===== config.mk =====
export PLATFORM = ihp-sg13g2
export DESIGN_NAME = qcl_counter_dynamic_load_down_flat
export DESIGN_NICKNAME = d
export VERILOG_FILES = /design/src/rtl/qcl_counter_pkg.sv /design/src/rtl/qcl_counter_dynamic_load_down_if.sv /design/src/rtl/qcl_counter_dynamic_load_down.sv /design/src/flat_wrapper.sv
export SDC_FILE = /design/constraint.sdc
export NUM_CORES = 1
export LEC_CHECK = 0
export BUFFER_PORTS_ARGS = -buffer_cell sg13g2_buf_2
export CELL_PAD_IN_SITES_DETAIL_PLACEMENT = 1
export CELL_PAD_IN_SITES_GLOBAL_PLACEMENT = 2
export CORE_MARGIN = 24
export CORE_UTILIZATION = 41
export DETAILED_ROUTE_END_ITERATION = 10
export PLACE_DENSITY_LB_ADDON = 0.1
export SYNTH_ARGS = -nofsm -noshare
export SYNTH_HDL_FRONTEND = slang
export SYNTH_SLANG_ARGS = --single-unit

===== constraint.sdc =====
create_clock -name clk_i -period 4.2 [get_ports clk_i]
set_input_delay 0.21 -clock clk_i [delete_from_list [all_inputs] [get_ports clk_i]]
set_output_delay 0.21 -clock clk_i [all_outputs]
set_load 0.01 [all_outputs]

===== src/rtl/qcl_counter_pkg.sv =====
// Shared types for the QCL counter family.
package qcl_counter_pkg;

    // Counter FSM states; IDLE accepts a new period, RUN counts it down.
    typedef enum logic {
        IDLE = 1'b0,
        RUN  = 1'b1
    } cnt_state_e;

endpackage : qcl_counter_pkg


===== src/rtl/qcl_counter_dynamic_load_down_if.sv =====
// Load/count/status bundle of the loadable down-counter.
// The master side hands over a period and controls counting;
// the slave side is the counter itself.
interface qcl_counter_dynamic_load_down_if #(
    parameter int width_p = 16
);
    logic               load_v_i;
    logic [width_p-1:0] load_limit_i;
    logic               load_ready_o;
    logic               en_i;
    logic               reload_en_i;
    logic               abort_i;
    logic [width_p-1:0] count_o;
    logic               expire_o;
    logic               busy_o;

    modport master (
        output load_v_i,
        output load_limit_i,
        output en_i,
        output reload_en_i,
        output abort_i,
        input  load_ready_o,
        input  count_o,
        input  expire_o,
        input  busy_o
    );

    modport slave (
        input  load_v_i,
        input  load_limit_i,
        input  en_i,
        input  reload_en_i,
        input  abort_i,
        output load_ready_o,
        output count_o,
        output expire_o,
        output busy_o
    );
endinterface : qcl_counter_dynamic_load_down_if


===== src/rtl/qcl_counter_dynamic_load_down.sv =====
// Loadable down-counter/timer. A period accepted on the load port is
// counted down over enabled cycles; expire_o strobes in the final
// enabled cycle. Optional zero-gap auto-reload and an abort that
// cancels a running count. count_o shows remaining count minus one.
module qcl_counter_dynamic_load_down
    import qcl_counter_pkg::*;
#(
    parameter int width_p = 16
) (
    input  logic clk_i,
    input  logic reset_n_i,
    qcl_counter_dynamic_load_down_if.slave bus
);

    localparam logic [width_p-1:0] ONE  = width_p'(1);
    localparam logic [width_p-1:0] ZERO = '0;

    cnt_state_e         state_r, state_n;
    logic [width_p-1:0] count_r, count_n;
    logic [width_p-1:0] limit_r, limit_n;

    logic count_zero;
    logic in_run;
    logic accept;
    logic expire;

    assign in_run     = (state_r == RUN);
    assign count_zero = (count_r == ZERO);

    // Ready only in IDLE and never while reset is held.
    assign bus.load_ready_o = reset_n_i & ~in_run;
    assign accept           = bus.load_v_i & bus.load_ready_o;

    // Final enabled cycle of a run; abort wins over expire.
    assign expire       = in_run & bus.en_i & count_zero & ~bus.abort_i;
    assign bus.expire_o = expire;

    assign bus.count_o = count_r;
    assign bus.busy_o  = in_run;

    // Next-state and datapath: abort > expire > decrement > hold.
    always_comb begin
        state_n = state_r;
        count_n = count_r;
        limit_n = limit_r;
        unique case (state_r)
            IDLE: begin
                // A zero-length period is consumed without starting a run.
                if (accept && (bus.load_limit_i != ZERO)) begin
                    limit_n = bus.load_limit_i;
                    count_n = bus.load_limit_i - ONE;
                    state_n = RUN;
                end
            end
            RUN: begin
                if (bus.abort_i) begin
                    state_n = IDLE;
                    count_n = ZERO;
                end else if (expire) begin
                    if (bus.reload_en_i) begin
                        // limit_r is never zero in RUN, so this cannot wrap.
                        count_n = limit_r - ONE;
                    end else begin
                        state_n = IDLE;
                        count_n = ZERO;
                    end
                end else if (bus.en_i) begin
                    count_n = count_r - ONE;
                end
            end
            default: begin
                state_n = IDLE;
                count_n = ZERO;
            end
        endcase
    end

    // State and datapath registers with synchronous active-low reset.
    always_ff @(posedge clk_i) begin
        if (!reset_n_i) begin
            state_r <= IDLE;
            count_r <= ZERO;
            limit_r <= ZERO;
        end else begin
            state_r <= state_n;
            count_r <= count_n;
            limit_r <= limit_n;
        end
    end

endmodule : qcl_counter_dynamic_load_down


===== src/flat_wrapper.sv =====
// flat-port wrapper written by rule: the top's interface ports become plain ports
module qcl_counter_dynamic_load_down_flat import qcl_counter_pkg::*;
#(
    parameter int width_p = 16
)
  (clk_i, reset_n_i, bus_load_v_i, bus_load_limit_i, bus_en_i, bus_reload_en_i, bus_abort_i, bus_load_ready_o, bus_count_o, bus_expire_o, bus_busy_o);
  qcl_counter_dynamic_load_down_if #(.width_p(width_p)) bus_i ();
  input  logic clk_i;
  input  logic reset_n_i;
  input wire logic [$bits(bus_i.load_v_i)-1:0] bus_load_v_i;
  input wire logic [$bits(bus_i.load_limit_i)-1:0] bus_load_limit_i;
  input wire logic [$bits(bus_i.en_i)-1:0] bus_en_i;
  input wire logic [$bits(bus_i.reload_en_i)-1:0] bus_reload_en_i;
  input wire logic [$bits(bus_i.abort_i)-1:0] bus_abort_i;
  output wire logic [$bits(bus_i.load_ready_o)-1:0] bus_load_ready_o;
  output wire logic [$bits(bus_i.count_o)-1:0] bus_count_o;
  output wire logic [$bits(bus_i.expire_o)-1:0] bus_expire_o;
  output wire logic [$bits(bus_i.busy_o)-1:0] bus_busy_o;
  assign bus_i.load_v_i = bus_load_v_i;
  assign bus_i.load_limit_i = bus_load_limit_i;
  assign bus_i.en_i = bus_en_i;
  assign bus_i.reload_en_i = bus_reload_en_i;
  assign bus_i.abort_i = bus_abort_i;
  assign bus_load_ready_o = bus_i.load_ready_o;
  assign bus_count_o = bus_i.count_o;
  assign bus_expire_o = bus_i.expire_o;
  assign bus_busy_o = bus_i.busy_o;
  qcl_counter_dynamic_load_down #(.width_p(width_p)) u_core (.clk_i(clk_i), .reset_n_i(reset_n_i), .bus(bus_i));
endmodule

; Word level (Yosys, flattened, before mapping)
; Index checks and enable logic that the tools add are counted.
[word_totals]
ff_bits = 33
out_inout_bits = 19
word_cells = 31
[op_classes]
add_sub_neg = 3
n_eq_ne = 2
muxes = 11
bitwise_logic = 7
reduce_logical = 5
[ops]
columns = cell, n
row1 = 2-to-1 mux 16 bit, 5
row2 = "subtractor 16 x 1 -> 16 bit, second input constant", 3
row3 = case mux 16 bit (2 select lines), 1
row4 = zero test 16 bit, 1
row5 = nonzero test 16 bit, 1
row6 = bitwise AND 1 bit, 5
row7 = 2-to-1 mux 1 bit, 4
row8 = "!= test 4 bit, second input constant", 1
row9 = AND reduction 2 bit, 2
row10 = "!= test 2 x 1 -> 1 bit, second input constant", 1
row11 = NOT 1 bit, 2
row12 = case mux 1 bit (2 select lines), 1
row13 = logical AND 1 bit, 1

; Longest topological paths before layout
; Gate-level depths: netlist of run 1.
[depth]
word_depth = 6
depth_mapped = 9
depth_no_buf = 6

; Worst setup path before layout of run 1
; OpenSTA, ideal clock, no wires.
[synth_path]
path_type = register to register
start = register u_core.count_r[0], in the netlist u_core.bus.count_o[0]
end = register u_core.count_r[1], in the netlist u_core.bus.count_o[1]
setup_ps = 122
arrival_time_ps = 1295
setup_slack_ps = 2782
path_stages_with_launch = 8
n_path_buf = 1
cell_sequence = dfrbpq_1 nor3_2 nand4_1 buf_4 nor4_2 mux2_2 a221oi_1 nor2_1
[synth_via]
elab_chain_len = 6
word_cells_on_any_way = 10
classes_between = 1 x add/sub / 1 x eq/ne / 4 x mux / 2 x bitwise / 2 x reduce/logical
[synth_lines]
columns = element, line_no
row1 = start: declaration, qcl_counter_dynamic_load_down.sv:19  ; logic [width_p-1:0] count_r, count_n;
row2 = start signal: assignment, qcl_counter_dynamic_load_down.sv:86  ; count_r <= count_n;
row3 = "parallel branches: the longest is 6 deep, another holds subtractor 16 x 1 -> 16 bit", --
; Several ways; the timed one is not identified. The select of a mux whose other input is x is not followed.
; A chain may end at the register's enable or synchronous reset.

; Worst setup path in the final report of run 1
[layout_path]
start = register u_core.count_r[0], in the netlist u_core.bus.count_o[0]
end = output bus_expire_o
[layout_via]
elab_chain_len = 3
[layout_lines]
columns = element, line_no
row1 = zero test 16 bit, qcl_counter_dynamic_load_down.sv:28  ; assign count_zero = (count_r == ZERO);
row2 = bitwise AND 1 bit (2 in series), qcl_counter_dynamic_load_down.sv:35  ; assign expire = in_run & bus.en_i & count_zero & ~bus.abort_i;
row3 = end: declaration, flat_wrapper.sv:17  ; output wire logic [$bits(bus_i.expire_o)-1:0] bus_expire_o;
; No other way between the ends.

==> results by group, run 1 <==
Worst setup path
  • Arr. time, crit path: 1.92 ns
  • Crit. End Element: output pin
  • Standard cell with the maximum stage delay on the critical path: nand4_1
  • Buffers & Inverters on Critical Path: 2
  • Class of the most critical setup path: reg -> out
  • Worst EP required: 3.99 ns
  • Worst-case reg-to-reg path depth: 7
  • Peak fanout along the critical path: 8
  • Family with the most delay on the worst path: simple AND/OR/NAND/NOR gates
  • Worst Setup Start Kind: register
  • Instance count on the critical path: 6
  • Cell breakdown of the critical path: nor3_2, nand4_1, nor4_2, buf_1, and2_1, buf_2
  • Slowest stage delay, CP: 0.41 ns

Timing
  • Worst clock skew: 0.00493 ns
  • Pins over their fanout limit: 0
  • Actual transition at the worst max-transition pin: 0.413 ns
  • Peak Freq: roughly 470 MHz
  • Final min period: ~2.1 ns
  • Smallest hold slack: about 0.18 ns
  • Period utilisation layout: 0.508
  • Setup repair after global routing missed its margin: false
  • Normalized max-slew margin: 0.835
  • Number of failing hold endpoints at the final stage: 0
  • Setup TNS Final: 0 ns
  • Final count of negative-setup-slack endpoints: 0
  • Max-slew violation count: 0

Clock network
  • Clk root buf: buf_4
  • Cts repair resizes: 0
  • Number of clock sinks: 33
  • Clk Latency, worst-skew pair: 0.22 ns
  • Reg clk slew, reported paths: approximately 0.04 ns
  • Deepest level of the CTS H-tree: 3
  • Buffer count from post-CTS setup fixing: 0
  • TritonCTS Buffers: 9
  • Hold bufs inserted after CTS: 0
  • Clock tree from TritonCTS: done
  • Number of buffers on the longest clock path: 2

Die
  • # IOs: 41
  • # Taps: 0
  • Die width: 153 µm
  • Core footprint: 0.0107 mm²
  • Initial cell density of the core: 0.423
  • Cell Rows: 27
  • Vertical die dimension: 153 µm
  • Die area: 0.0235 mm²

Global route
  • GRT Util Overall: 0.0623
  • First-pass GRT wire length: 16.4 mm
  • Remaining global-route overflow: 0
  • Number of antenna violations at the first check in global routing: 0
  • Vias in the first global route: 2503
  • Pin count of the biggest net entering global routing: 9

Run status
  • Result of the run: completed

Yosys
  • Combined area of all synthesized cells: roughly 0.0045 mm²
  • Number of warnings printed during yosys synthesis: 1
  • Cell variety after synth: 38
  • Syn Area/Cell: 14.9 µm²
  • Post-synthesis sequential element count: 33
  • Top-count cell post-synth: o21ai_1
  • Sequential share of the synthesized area: 0.356
  • Top FF cell, synth: dfrbpq_1
  • Post-Synthesis Cells: 304
  • Yosys top cell area share: 0.356
  • Leading cell types by count after synthesis: 44 x o21ai_1, 33 x dfrbpq_1, 27 x a21oi_1, 23 x nor2_1, 22 x nand2_1
  • Library cell with the largest summed area after synthesis: dfrbpq_1
  • Biggest area contributors in the synthesized netlist: dfrbpq_1 36%, o21ai_1 8.8%, a21oi_1 5.4%

Place
  • HPWL Detailed: around 8.4 mm
  • Weighted congestion reported at the end of routability-driven placement: 0.484
  • Cell Area, Placed: between 0.004 and 0.005 mm²
  • Port Buffers: 40
  • Cell count after placement: 373

Power
  • Ratio of total power to cell area: 158 mW/mm²
  • Sw frac: 0.250
  • Leakage dissipation: 329 nW
  • Maximum vdd ir drop: 0.00267 V
  • Net Switching: approximately 0.20 mW
  • Sequential group share of total power: 0.583
  • Power, Total: 0.815 mW
  • Internal power summed over all cells: 0.611 mW
  • Fraction of power consumed by combinational cells: 0.209
  • Clock power share: 0.208

Finish
  • Non-filler instance count after layout: 389
  • Final #Nets: approximately 410
  • Layout area overhead: 13.5%
  • Antenna diode instance count: 0
  • Post-layout instance area: 0.00516 mm²
  • Layout cell share with drive strength beyond 1: 0.172

Routing
  • TritonRoute pass-1 iters: 4
  • WL final: 10.4 mm
  • 1st-iter DRT viols: 160
  • Total via count after detailed routing: between 2000 and 2500
  • DRC Markers: 0
  • Routed length per instance: 26.8 µm
  • Mean number of vias per cell: 5.99
  • Post-DRT Antenna Nets: 0

Worst hold path
  • WHS Path Cells: 3
  • Worst hold path type: in -> reg

Flow run
  • Maxcap violations: 0
[power by group through the flow]
stage,clock (mW),combinational [mW],sequential [mW]
after floorplan,0,0.126,0.477
after global placement,0,0.168,0.480
after detailed placement,0,0.170,0.480
after CTS,0.176,0.171,0.475
after global routing,0.194,0.192,0.478
final,0.170,0.170,0.475
[metal layers]
layer   track usage  wire length (µm)  vias to the layer above
Metal2        0.151              5230                     1058
Metal3        0.103              4960                       39
Metal1            -                 -                     1232
Metal4            0               239                        0
Metal5            0                 0                        -
[worst min-delay path, delay by kind of cell]
| kind | cells | cell delay (ns) |
|---|---|---|
| buf+inv | 1 | 0.06 |
| compound gates | 1 | 0.05 |
| simple gates | 1 | 0.04 |
[layout by cell type (no fill, tap or decap), drive strengths merged]
cell    count
and2       14
a21o        2
a21oi      27
xnor2      15
a221oi      5
or3         5
nand4       4
or4         5
nand3b      3
nand2      23
nor2       23
inv        18
or2         5
o21ai      44
tiehi      33
nor3       11
and3        1
buf        62
a22oi      11
nand2b      5
dfrbpq     33
mux2       13
xor2       10
nor4        9
nand3       3
nor2b       5
[final timing paths]
path                              start  slack [ns]                    end
hold reg to reg      u_core.limit_r[15]        0.33     u_core.limit_r[15]
setup reg to reg  u_core.bus.count_o[0]        2.17  u_core.bus.count_o[1]
hold / removal     bus_load_limit_i[15]        0.18     u_core.limit_r[15]
setup / recovery  u_core.bus.count_o[0]        2.07           bus_expire_o
[flip-flops by register name, summed over array words and instances (netlist names)]
name and cells:
u_core.bus.busy_o 1, u_core.limit_r 16, u_core.bus.count_o 16
[metrics by stage]
step                      setup slack (ns)  utilization
final                                 2.07        0.481
after global routing                  1.83        0.481
after global placement                2.22        0.465
after detailed placement              2.17        0.465
after CTS                             2.05        0.481
after floorplan                       2.78            -
[kinds of logic (layout without fill, tap and decap cells)]
family	count (synthesis)	after routing	share of synthesized area
AND/OR/NAND/NOR	116	116	0.253
AO/OA/AOI/OAI	89	89	0.190
flip-flops	33	33	0.356
buffers and inverters	27	80	0.0679
XOR/XNOR	25	25	0.0799
multiplexers	13	13	0.0523
other	1	33	0.00160
[layout make-up]
cell class,count,area (µm²)
flip-flops and latches,33,1620
inverters,11,65.3
clock buffers,9,131
clock inverters,7,38.1
repair buffers,53,457
multi-input cells,243,2610
fillers,796,5570
tie cells,33,240
No activity file was read; power rests on OpenSTA's default activity.
==> run 2, diff against run 1 <==
--- a/config.mk
+++ b/config.mk
@@ -9,7 +9,7 @@
 export CELL_PAD_IN_SITES_DETAIL_PLACEMENT = 1
 export CELL_PAD_IN_SITES_GLOBAL_PLACEMENT = 2
 export CORE_MARGIN = 24
-export CORE_UTILIZATION = 41
+export CORE_UTILIZATION = 38
 export DETAILED_ROUTE_END_ITERATION = 10
 export PLACE_DENSITY_LB_ADDON = 0.1
 export SYNTH_ARGS = -nofsm -noshare
==> constraint.sdc (replaced) <==
create_clock -name clk_i -period 2.11 [get_ports clk_i]
set_input_delay 0.1055 -clock clk_i [delete_from_list [all_inputs] [get_ports clk_i]]
set_output_delay 0.1055 -clock clk_i [all_outputs]
set_load 0.01 [all_outputs]
==> run 2 against run 1 <==
  * Via count grew 0.90%
  * Routed wire length grew 3.0%
  * Setup slack got worse by 1.6 ns
  * Clock power is 99% higher
  * First-iteration DRC count fell by 21%
  * Largest power group unchanged
  * Register-to-register slack worse by 1.7 ns
  * Critical endpoint unchanged
  * Total power is 100% higher
  * Non-clock buffer count increased by 5
  * Final area rose by 0.70%
==> results by group, run 2 (synthesis results as in run 1) <==
Worst setup path
  • Worst EP required: ~2.0 ns
  • Crit. End Element: output pin
  • Class of the most critical setup path: reg -> out
  • Peak fanout along the critical path: 7
  • Worst Setup Start Kind: register
  • Arr. time, crit path: 1.52 ns

Routing
  • TritonRoute pass-1 iters: 4
  • Total via count after detailed routing: 2350
  • WL final: 10.7 mm
  • Mean number of vias per cell: 5.96
  • Post-DRT Antenna Nets: 0
  • Routed length per instance: 27.3 µm
  • DRC Markers: 0
  • 1st-iter DRT viols: 126

Timing
  • Normalized max-slew margin: 0.871
  • Smallest hold slack: 0.0765 ns
  • Worst clock skew: 0.00675 ns
  • Max-slew violation count: 0
  • Setup TNS Final: 0 ns
  • Final min period: 1.63 ns
  • Number of failing hold endpoints at the final stage: 0
  • Peak Freq: approximately 610 MHz
  • Pins over their fanout limit: 0
  • Period utilisation layout: 0.771
  • Setup repair after global routing missed its margin: false
  • Actual transition at the worst max-transition pin: 0.324 ns
  • Final count of negative-setup-slack endpoints: 0

Finish
  • Most common library cell in the layout ignoring fill and taps: o21ai_1
  • Final #Nets: slightly above 400
  • Post-layout instance area: 0.00519 mm²
  • Layout cell share with drive strength beyond 1: 0.170
  • Filler Cell Count: about 850
  • Commonest cells after routing, fill and taps aside: 44 x o21ai_1, 40 x buf_2, 33 x dfrbpq_1, 33 x tiehi, 27 x a21oi_1
  • Antenna diode instance count: 0
  • Layout area overhead: 14.3%

Die
  • # Taps: 0
  • Cell Rows: 28
  • Die area: between 0.02 and 0.025 mm²
  • Initial cell density of the core: 0.394
  • Core footprint: 0.0115 mm²
  • # IOs: 41
  • Die width: 157 µm
  • Vertical die dimension: approximately 160 µm

Clock network
  • Cts repair resizes: 0
  • Reg clk slew, reported paths: 0.05 ns
  • Number of clock sinks: 33
  • TritonCTS Buffers: 9
  • Clk root buf: buf_4
  • Buffer count from post-CTS setup fixing: 0
  • Deepest level of the CTS H-tree: 3
  • Hold bufs inserted after CTS: 0
  • Clk Latency, worst-skew pair: 0.23 ns
  • Clock tree from TritonCTS: done
  • Number of buffers on the longest clock path: 2

Global route
  • Metal3 track demand over resource in global routing: 0.108
  • GRT Metal2 Usage: 0.144
  • First-pass GRT wire length: roughly 17 mm
  • Metal4 Resource Use GR: 0
  • GRT Util Overall: 0.0621
  • Number of antenna violations at the first check in global routing: 0
  • Remaining global-route overflow: 0
  • Vias in the first global route: 2674
  • Busiest layer in global routing: Metal2
  • Pin count of the biggest net entering global routing: 9

Place
  • Port Buffers: 40
  • Weighted congestion reported at the end of routability-driven placement: 0.474
  • Cell Area, Placed: 0.00503 mm²
  • HPWL Detailed: ~8.7 mm

Run status
  • Result of the run: completed

Worst hold path
  • Worst hold path type: in -> reg

Power
  • Maximum vdd ir drop: 0.00362 V
  • Power, Total: 1.63 mW
  • Ratio of total power to cell area: 314 mW/mm²
  • Leakage dissipation: 379 nW

Flow run
  • Maxcap violations: 0
[run 2: final timing paths]
check | startpoint | end | slack, ns | cells after the start
max reg2reg | u_core.bus.count_o[0] | u_core.bus.count_o[13] | 0.49 | 7
min reg2reg | u_core.limit_r[12] | u_core.limit_r[12] | 0.31 | 2
min | bus_load_limit_i[15] | u_core.limit_r[15] | 0.08 | 3
max | u_core.bus.count_o[0] | bus_expire_o | 0.48 | 6
[run 2: layout make-up]
cell class	count	area, µm²	share of cell area
tie cells	33	240	0.0461
multi-input cells	243	2610	0.503
clock inverters	7	38.1	0.00733
flip-flops and latches	33	1620	0.311
inverters	11	65.3	0.0126
repair buffers	58	494	0.0950
clock buffers	9	131	0.0251
[run 2: critical path, stage by stage (launching register included)]
cell and delay [ns]:
dfrbpq_1 0.25, nor3_2 0.21, nand4_1 0.21, nor4_2 0.24, buf_1 0.19, and2_1 0.12
buf_2 0.08
[run 2: report_power, final]
group	switching [mW]	total, mW	internal [mW]
Clock	0.172	0.339	0.166
Sequential	0.0424	0.946	0.903
Combinational	0.197	0.346	0.149
[run 2: stage by stage]
step	setup slack (ns)	instances	util
floorplan	0.692	336	-
global placement	0.526	378	0.436
detailed placement	0.511	378	0.436
CTS	0.477	394	0.450
global route	0.322	394	0.450
finish	0.482	394	0.450
[run 2: metal layers]
metal	share of wire	wire length (µm)
Metal2	0.52	5550
Metal4	0.0016	17
Metal3	0.48	5180
Metal5	0	0
==> run 3, diff against run 2 <==
==> constraint.sdc (replaced) <==
create_clock -name clk_i -period 1.55 [get_ports clk_i]
set_input_delay 0.0775 -clock clk_i [delete_from_list [all_inputs] [get_ports clk_i]]
set_output_delay 0.0775 -clock clk_i [all_outputs]
set_load 0.01 [all_outputs]
==> run 3 against run 2 <==
  * Via count is 3.7% higher
  * Core utilization is 1.4 points higher
  * Critical path depth rose by 2
  * Sequential cell count unchanged
  * Largest cell class unchanged
  * Clock power rose by 35%
  * Cell count increased by 5.1%
  * Sequential share of layout area down 0.96 points
  * Non-clock buffer count grew 20
  * Clock-buffer cell count did not move
  * Total power grew 37%
  * Die area unchanged
  * Global-route usage is 0.13 points higher
==> results by group, run 3 (synthesis results as in run 1) <==
Worst hold path
  • WHS Path Cells: 3
  • Beginning of the worst hold path: bus_load_limit_i[14]
  • Hold EP: u_core.limit_r[14]
  • Worst hold path type: in -> reg

Power
  • Maximum vdd ir drop: 0.00511 V
  • Ratio of total power to cell area: between 400 and 500 mW/mm²
  • Leakage dissipation: 372 nW
  • Power, Total: 2.24 mW

Worst setup path
  • Arr. time, crit path: 1.60 ns
  • Worst EP required: 1.66 ns
  • Flop-to-flop setup slack: about 0.057 ns
  • Slowest stage delay, CP: 0.19 ns
  • Crit. End Element: register
  • Worst Setup Start Kind: register
  • Worst-case reg-to-reg path depth: 8
  • Family with the most delay on the worst path: simple AND/OR/NAND/NOR gates
  • Capturing point of the worst reg2reg path: u_core.bus.count_o[1]
  • Buffers & Inverters on Critical Path: 2
  • Standard cell with the maximum stage delay on the critical path: dfrbpq_1
  • Peak fanout along the critical path: 2
  • Class of the most critical setup path: reg -> reg
  • Cell breakdown of the critical path: nor4_2, nand4_1, buf_2, nor4_2, buf_2, mux2_2, a221oi_1, nor2_1
  • Startpoint of the worst-slack reg-to-reg timing path: u_core.bus.count_o[10]

Global route
  • Remaining global-route overflow: 0
  • Vias in the first global route: 2710
  • First-pass GRT wire length: 17.4 mm
  • GRT Util Overall: 0.0634
  • Number of antenna violations at the first check in global routing: 0
  • Pin count of the biggest net entering global routing: 9

Clock network
  • Clock tree from TritonCTS: done
  • Number of clock sinks: 33
  • Reg clk slew, reported paths: 0.04 ns
  • TritonCTS Buffers: 9
  • Deepest level of the CTS H-tree: 3
  • Number of buffers on the longest clock path: 2
  • Clk root buf: buf_4
  • Hold bufs inserted after CTS: 0
  • Clk Latency, worst-skew pair: 0.23 ns

Place
  • HPWL Detailed: 9.05 mm
  • Cell count after placement: 395
  • Weighted congestion reported at the end of routability-driven placement: 0.474
  • Cell Area, Placed: 0.00515 mm²
  • Worst Setup Slack post-DPL: -0.0199 ns
  • Port Buffers: 40

Routing
  • DRC Markers: 0
  • Mean number of vias per cell: between 5 and 6
  • Routed length per instance: roughly 27 µm
  • Metal4 routed wirelength: 46 µm
  • 1st-iter DRT viols: 160
  • TritonRoute pass-1 iters: 4
  • Post-DRT Antenna Nets: 0
  • Total via count after detailed routing: 2438
  • Metal2 wire length: 5.95 mm
  • WL final: around 11 mm
  • Metal3 wire len: 5.09 mm

Finish
  • Final core occ: 0.465
  • Filler Cell Count: 848
  • Antenna diode instance count: 0
  • Multi-input gate area: 0.00262 mm²
  • Most common library cell in the layout ignoring fill and taps: buf_2
  • Layout area overhead: 18.0%
  • Commonest cells after routing, fill and taps aside: 45 x buf_2, 44 x o21ai_1, 33 x buf_1, 33 x dfrbpq_1, 33 x tiehi
  • Final #Nets: 431
  • Post-layout instance area: roughly 0.0054 mm²
  • Layout cell share with drive strength beyond 1: 0.179
  • Seq. cell area: 0.00162 mm²
  • Non-filler instance count after layout: between 400 and 500

Timing
  • Setup repair after global routing missed its margin: true
  • Actual transition at the worst max-transition pin: between 0.2 and 0.3 ns
  • Number of failing hold endpoints at the final stage: 0
  • Normalized max-slew margin: 0.884
  • Peak Freq: 670 MHz
  • Final count of negative-setup-slack endpoints: 0
  • Period utilisation layout: 0.963
  • Max-slew violation count: 0
  • Worst clock skew: about 0.007 ns
  • Setup slack after layout: 0.0569 ns
  • Final min period: 1.49 ns
  • Pins over their fanout limit: 0

Die
  • Cell Rows: 28
  • Core footprint: 0.0115 mm²
  • # Taps: 0
  • Die width: ~160 µm
  • # IOs: slightly above 40
  • Vertical die dimension: 157 µm
  • Die area: 0.0248 mm²
  • Initial cell density of the core: 0.394

Run status
  • Result of the run: completed

Flow run
  • Maxcap violations: 0
run 3: cell count changes in the layout (fill, tap and decap cells not counted):
| cell | change |
|---|---|
| buf_1 | +15 |
| nor3_2 | +1 |
| nor2_2 | +1 |
| nor2_1 | -1 |
| buf_2 | +5 |
| nor3_1 | -1 |
run 3: per-stage QoR:
step / TNS [ns] / hold slack, ns
finish: 0 / 0.0569
global route: -0.0566 / 0.0495
CTS: 0 / 0.0476
detailed placement: -0.0331 / 0.291
global placement: 0 / 0.285
floorplan: 0 / 0.183
run 3: cell type report:
| cell class | count | share of cell area |
|---|---|---|
| timing repair buffer | 78 | 0.121 |
| multi-input combinational | 243 | 0.489 |
| tie | 33 | 0.0447 |
| clock inverter | 7 | 0.00711 |
| sequential | 33 | 0.302 |
| inverter | 11 | 0.0122 |
| clock buffer | 9 | 0.0244 |
run 3: worst register-to-register path, delay by kind of cell, from the launching register on:
kind | cells | stage delay [ns]
mux | 1 | 0.18
compound gates | 1 | 0.19
simple gates | 4 | 0.56
flops | 1 | 0.19
buf+inv | 2 | 0.27
run 3: how the worst max path moves through the flow:
stage,start,end,slack (ns),cells past startpoint
after floorplan,u_core.bus.count_o[0],u_core.bus.count_o[1],0.13,7
after global placement,u_core.bus.count_o[10],u_core.bus.count_o[6],0.003,7
after detailed placement,u_core.bus.count_o[10],u_core.bus.count_o[6],-0.02,7
after CTS,u_core.bus.count_o[10],u_core.bus.count_o[13],0.007,7
after global routing,u_core.bus.count_o[10],u_core.bus.count_o[9],-0.02,8
final,u_core.bus.count_o[10],u_core.bus.count_o[1],0.06,8
run 3: report_power, final:
group	switching, mW	internal [mW]
clock	0.232	0.226
combinational	0.290	0.219
sequential	0.0439	1.23
run 3: repair_timing:
| action | CTS | global route |
|---|---|---|
| resized for setup | 0 | 4 |
| setup buffers | 1 | 2 |
| pin swaps | 2 | 3 |
| endpoints found under the setup margin | 7 | 16 |
run 3: layer usage:
metal   global-route usage  vias up  part of all wire
Metal5                   0        -                 0
Metal2               0.156     1139              0.54
Metal1                   -     1289                 -
Metal4                   0        0            0.0041
Metal3               0.104       10              0.46
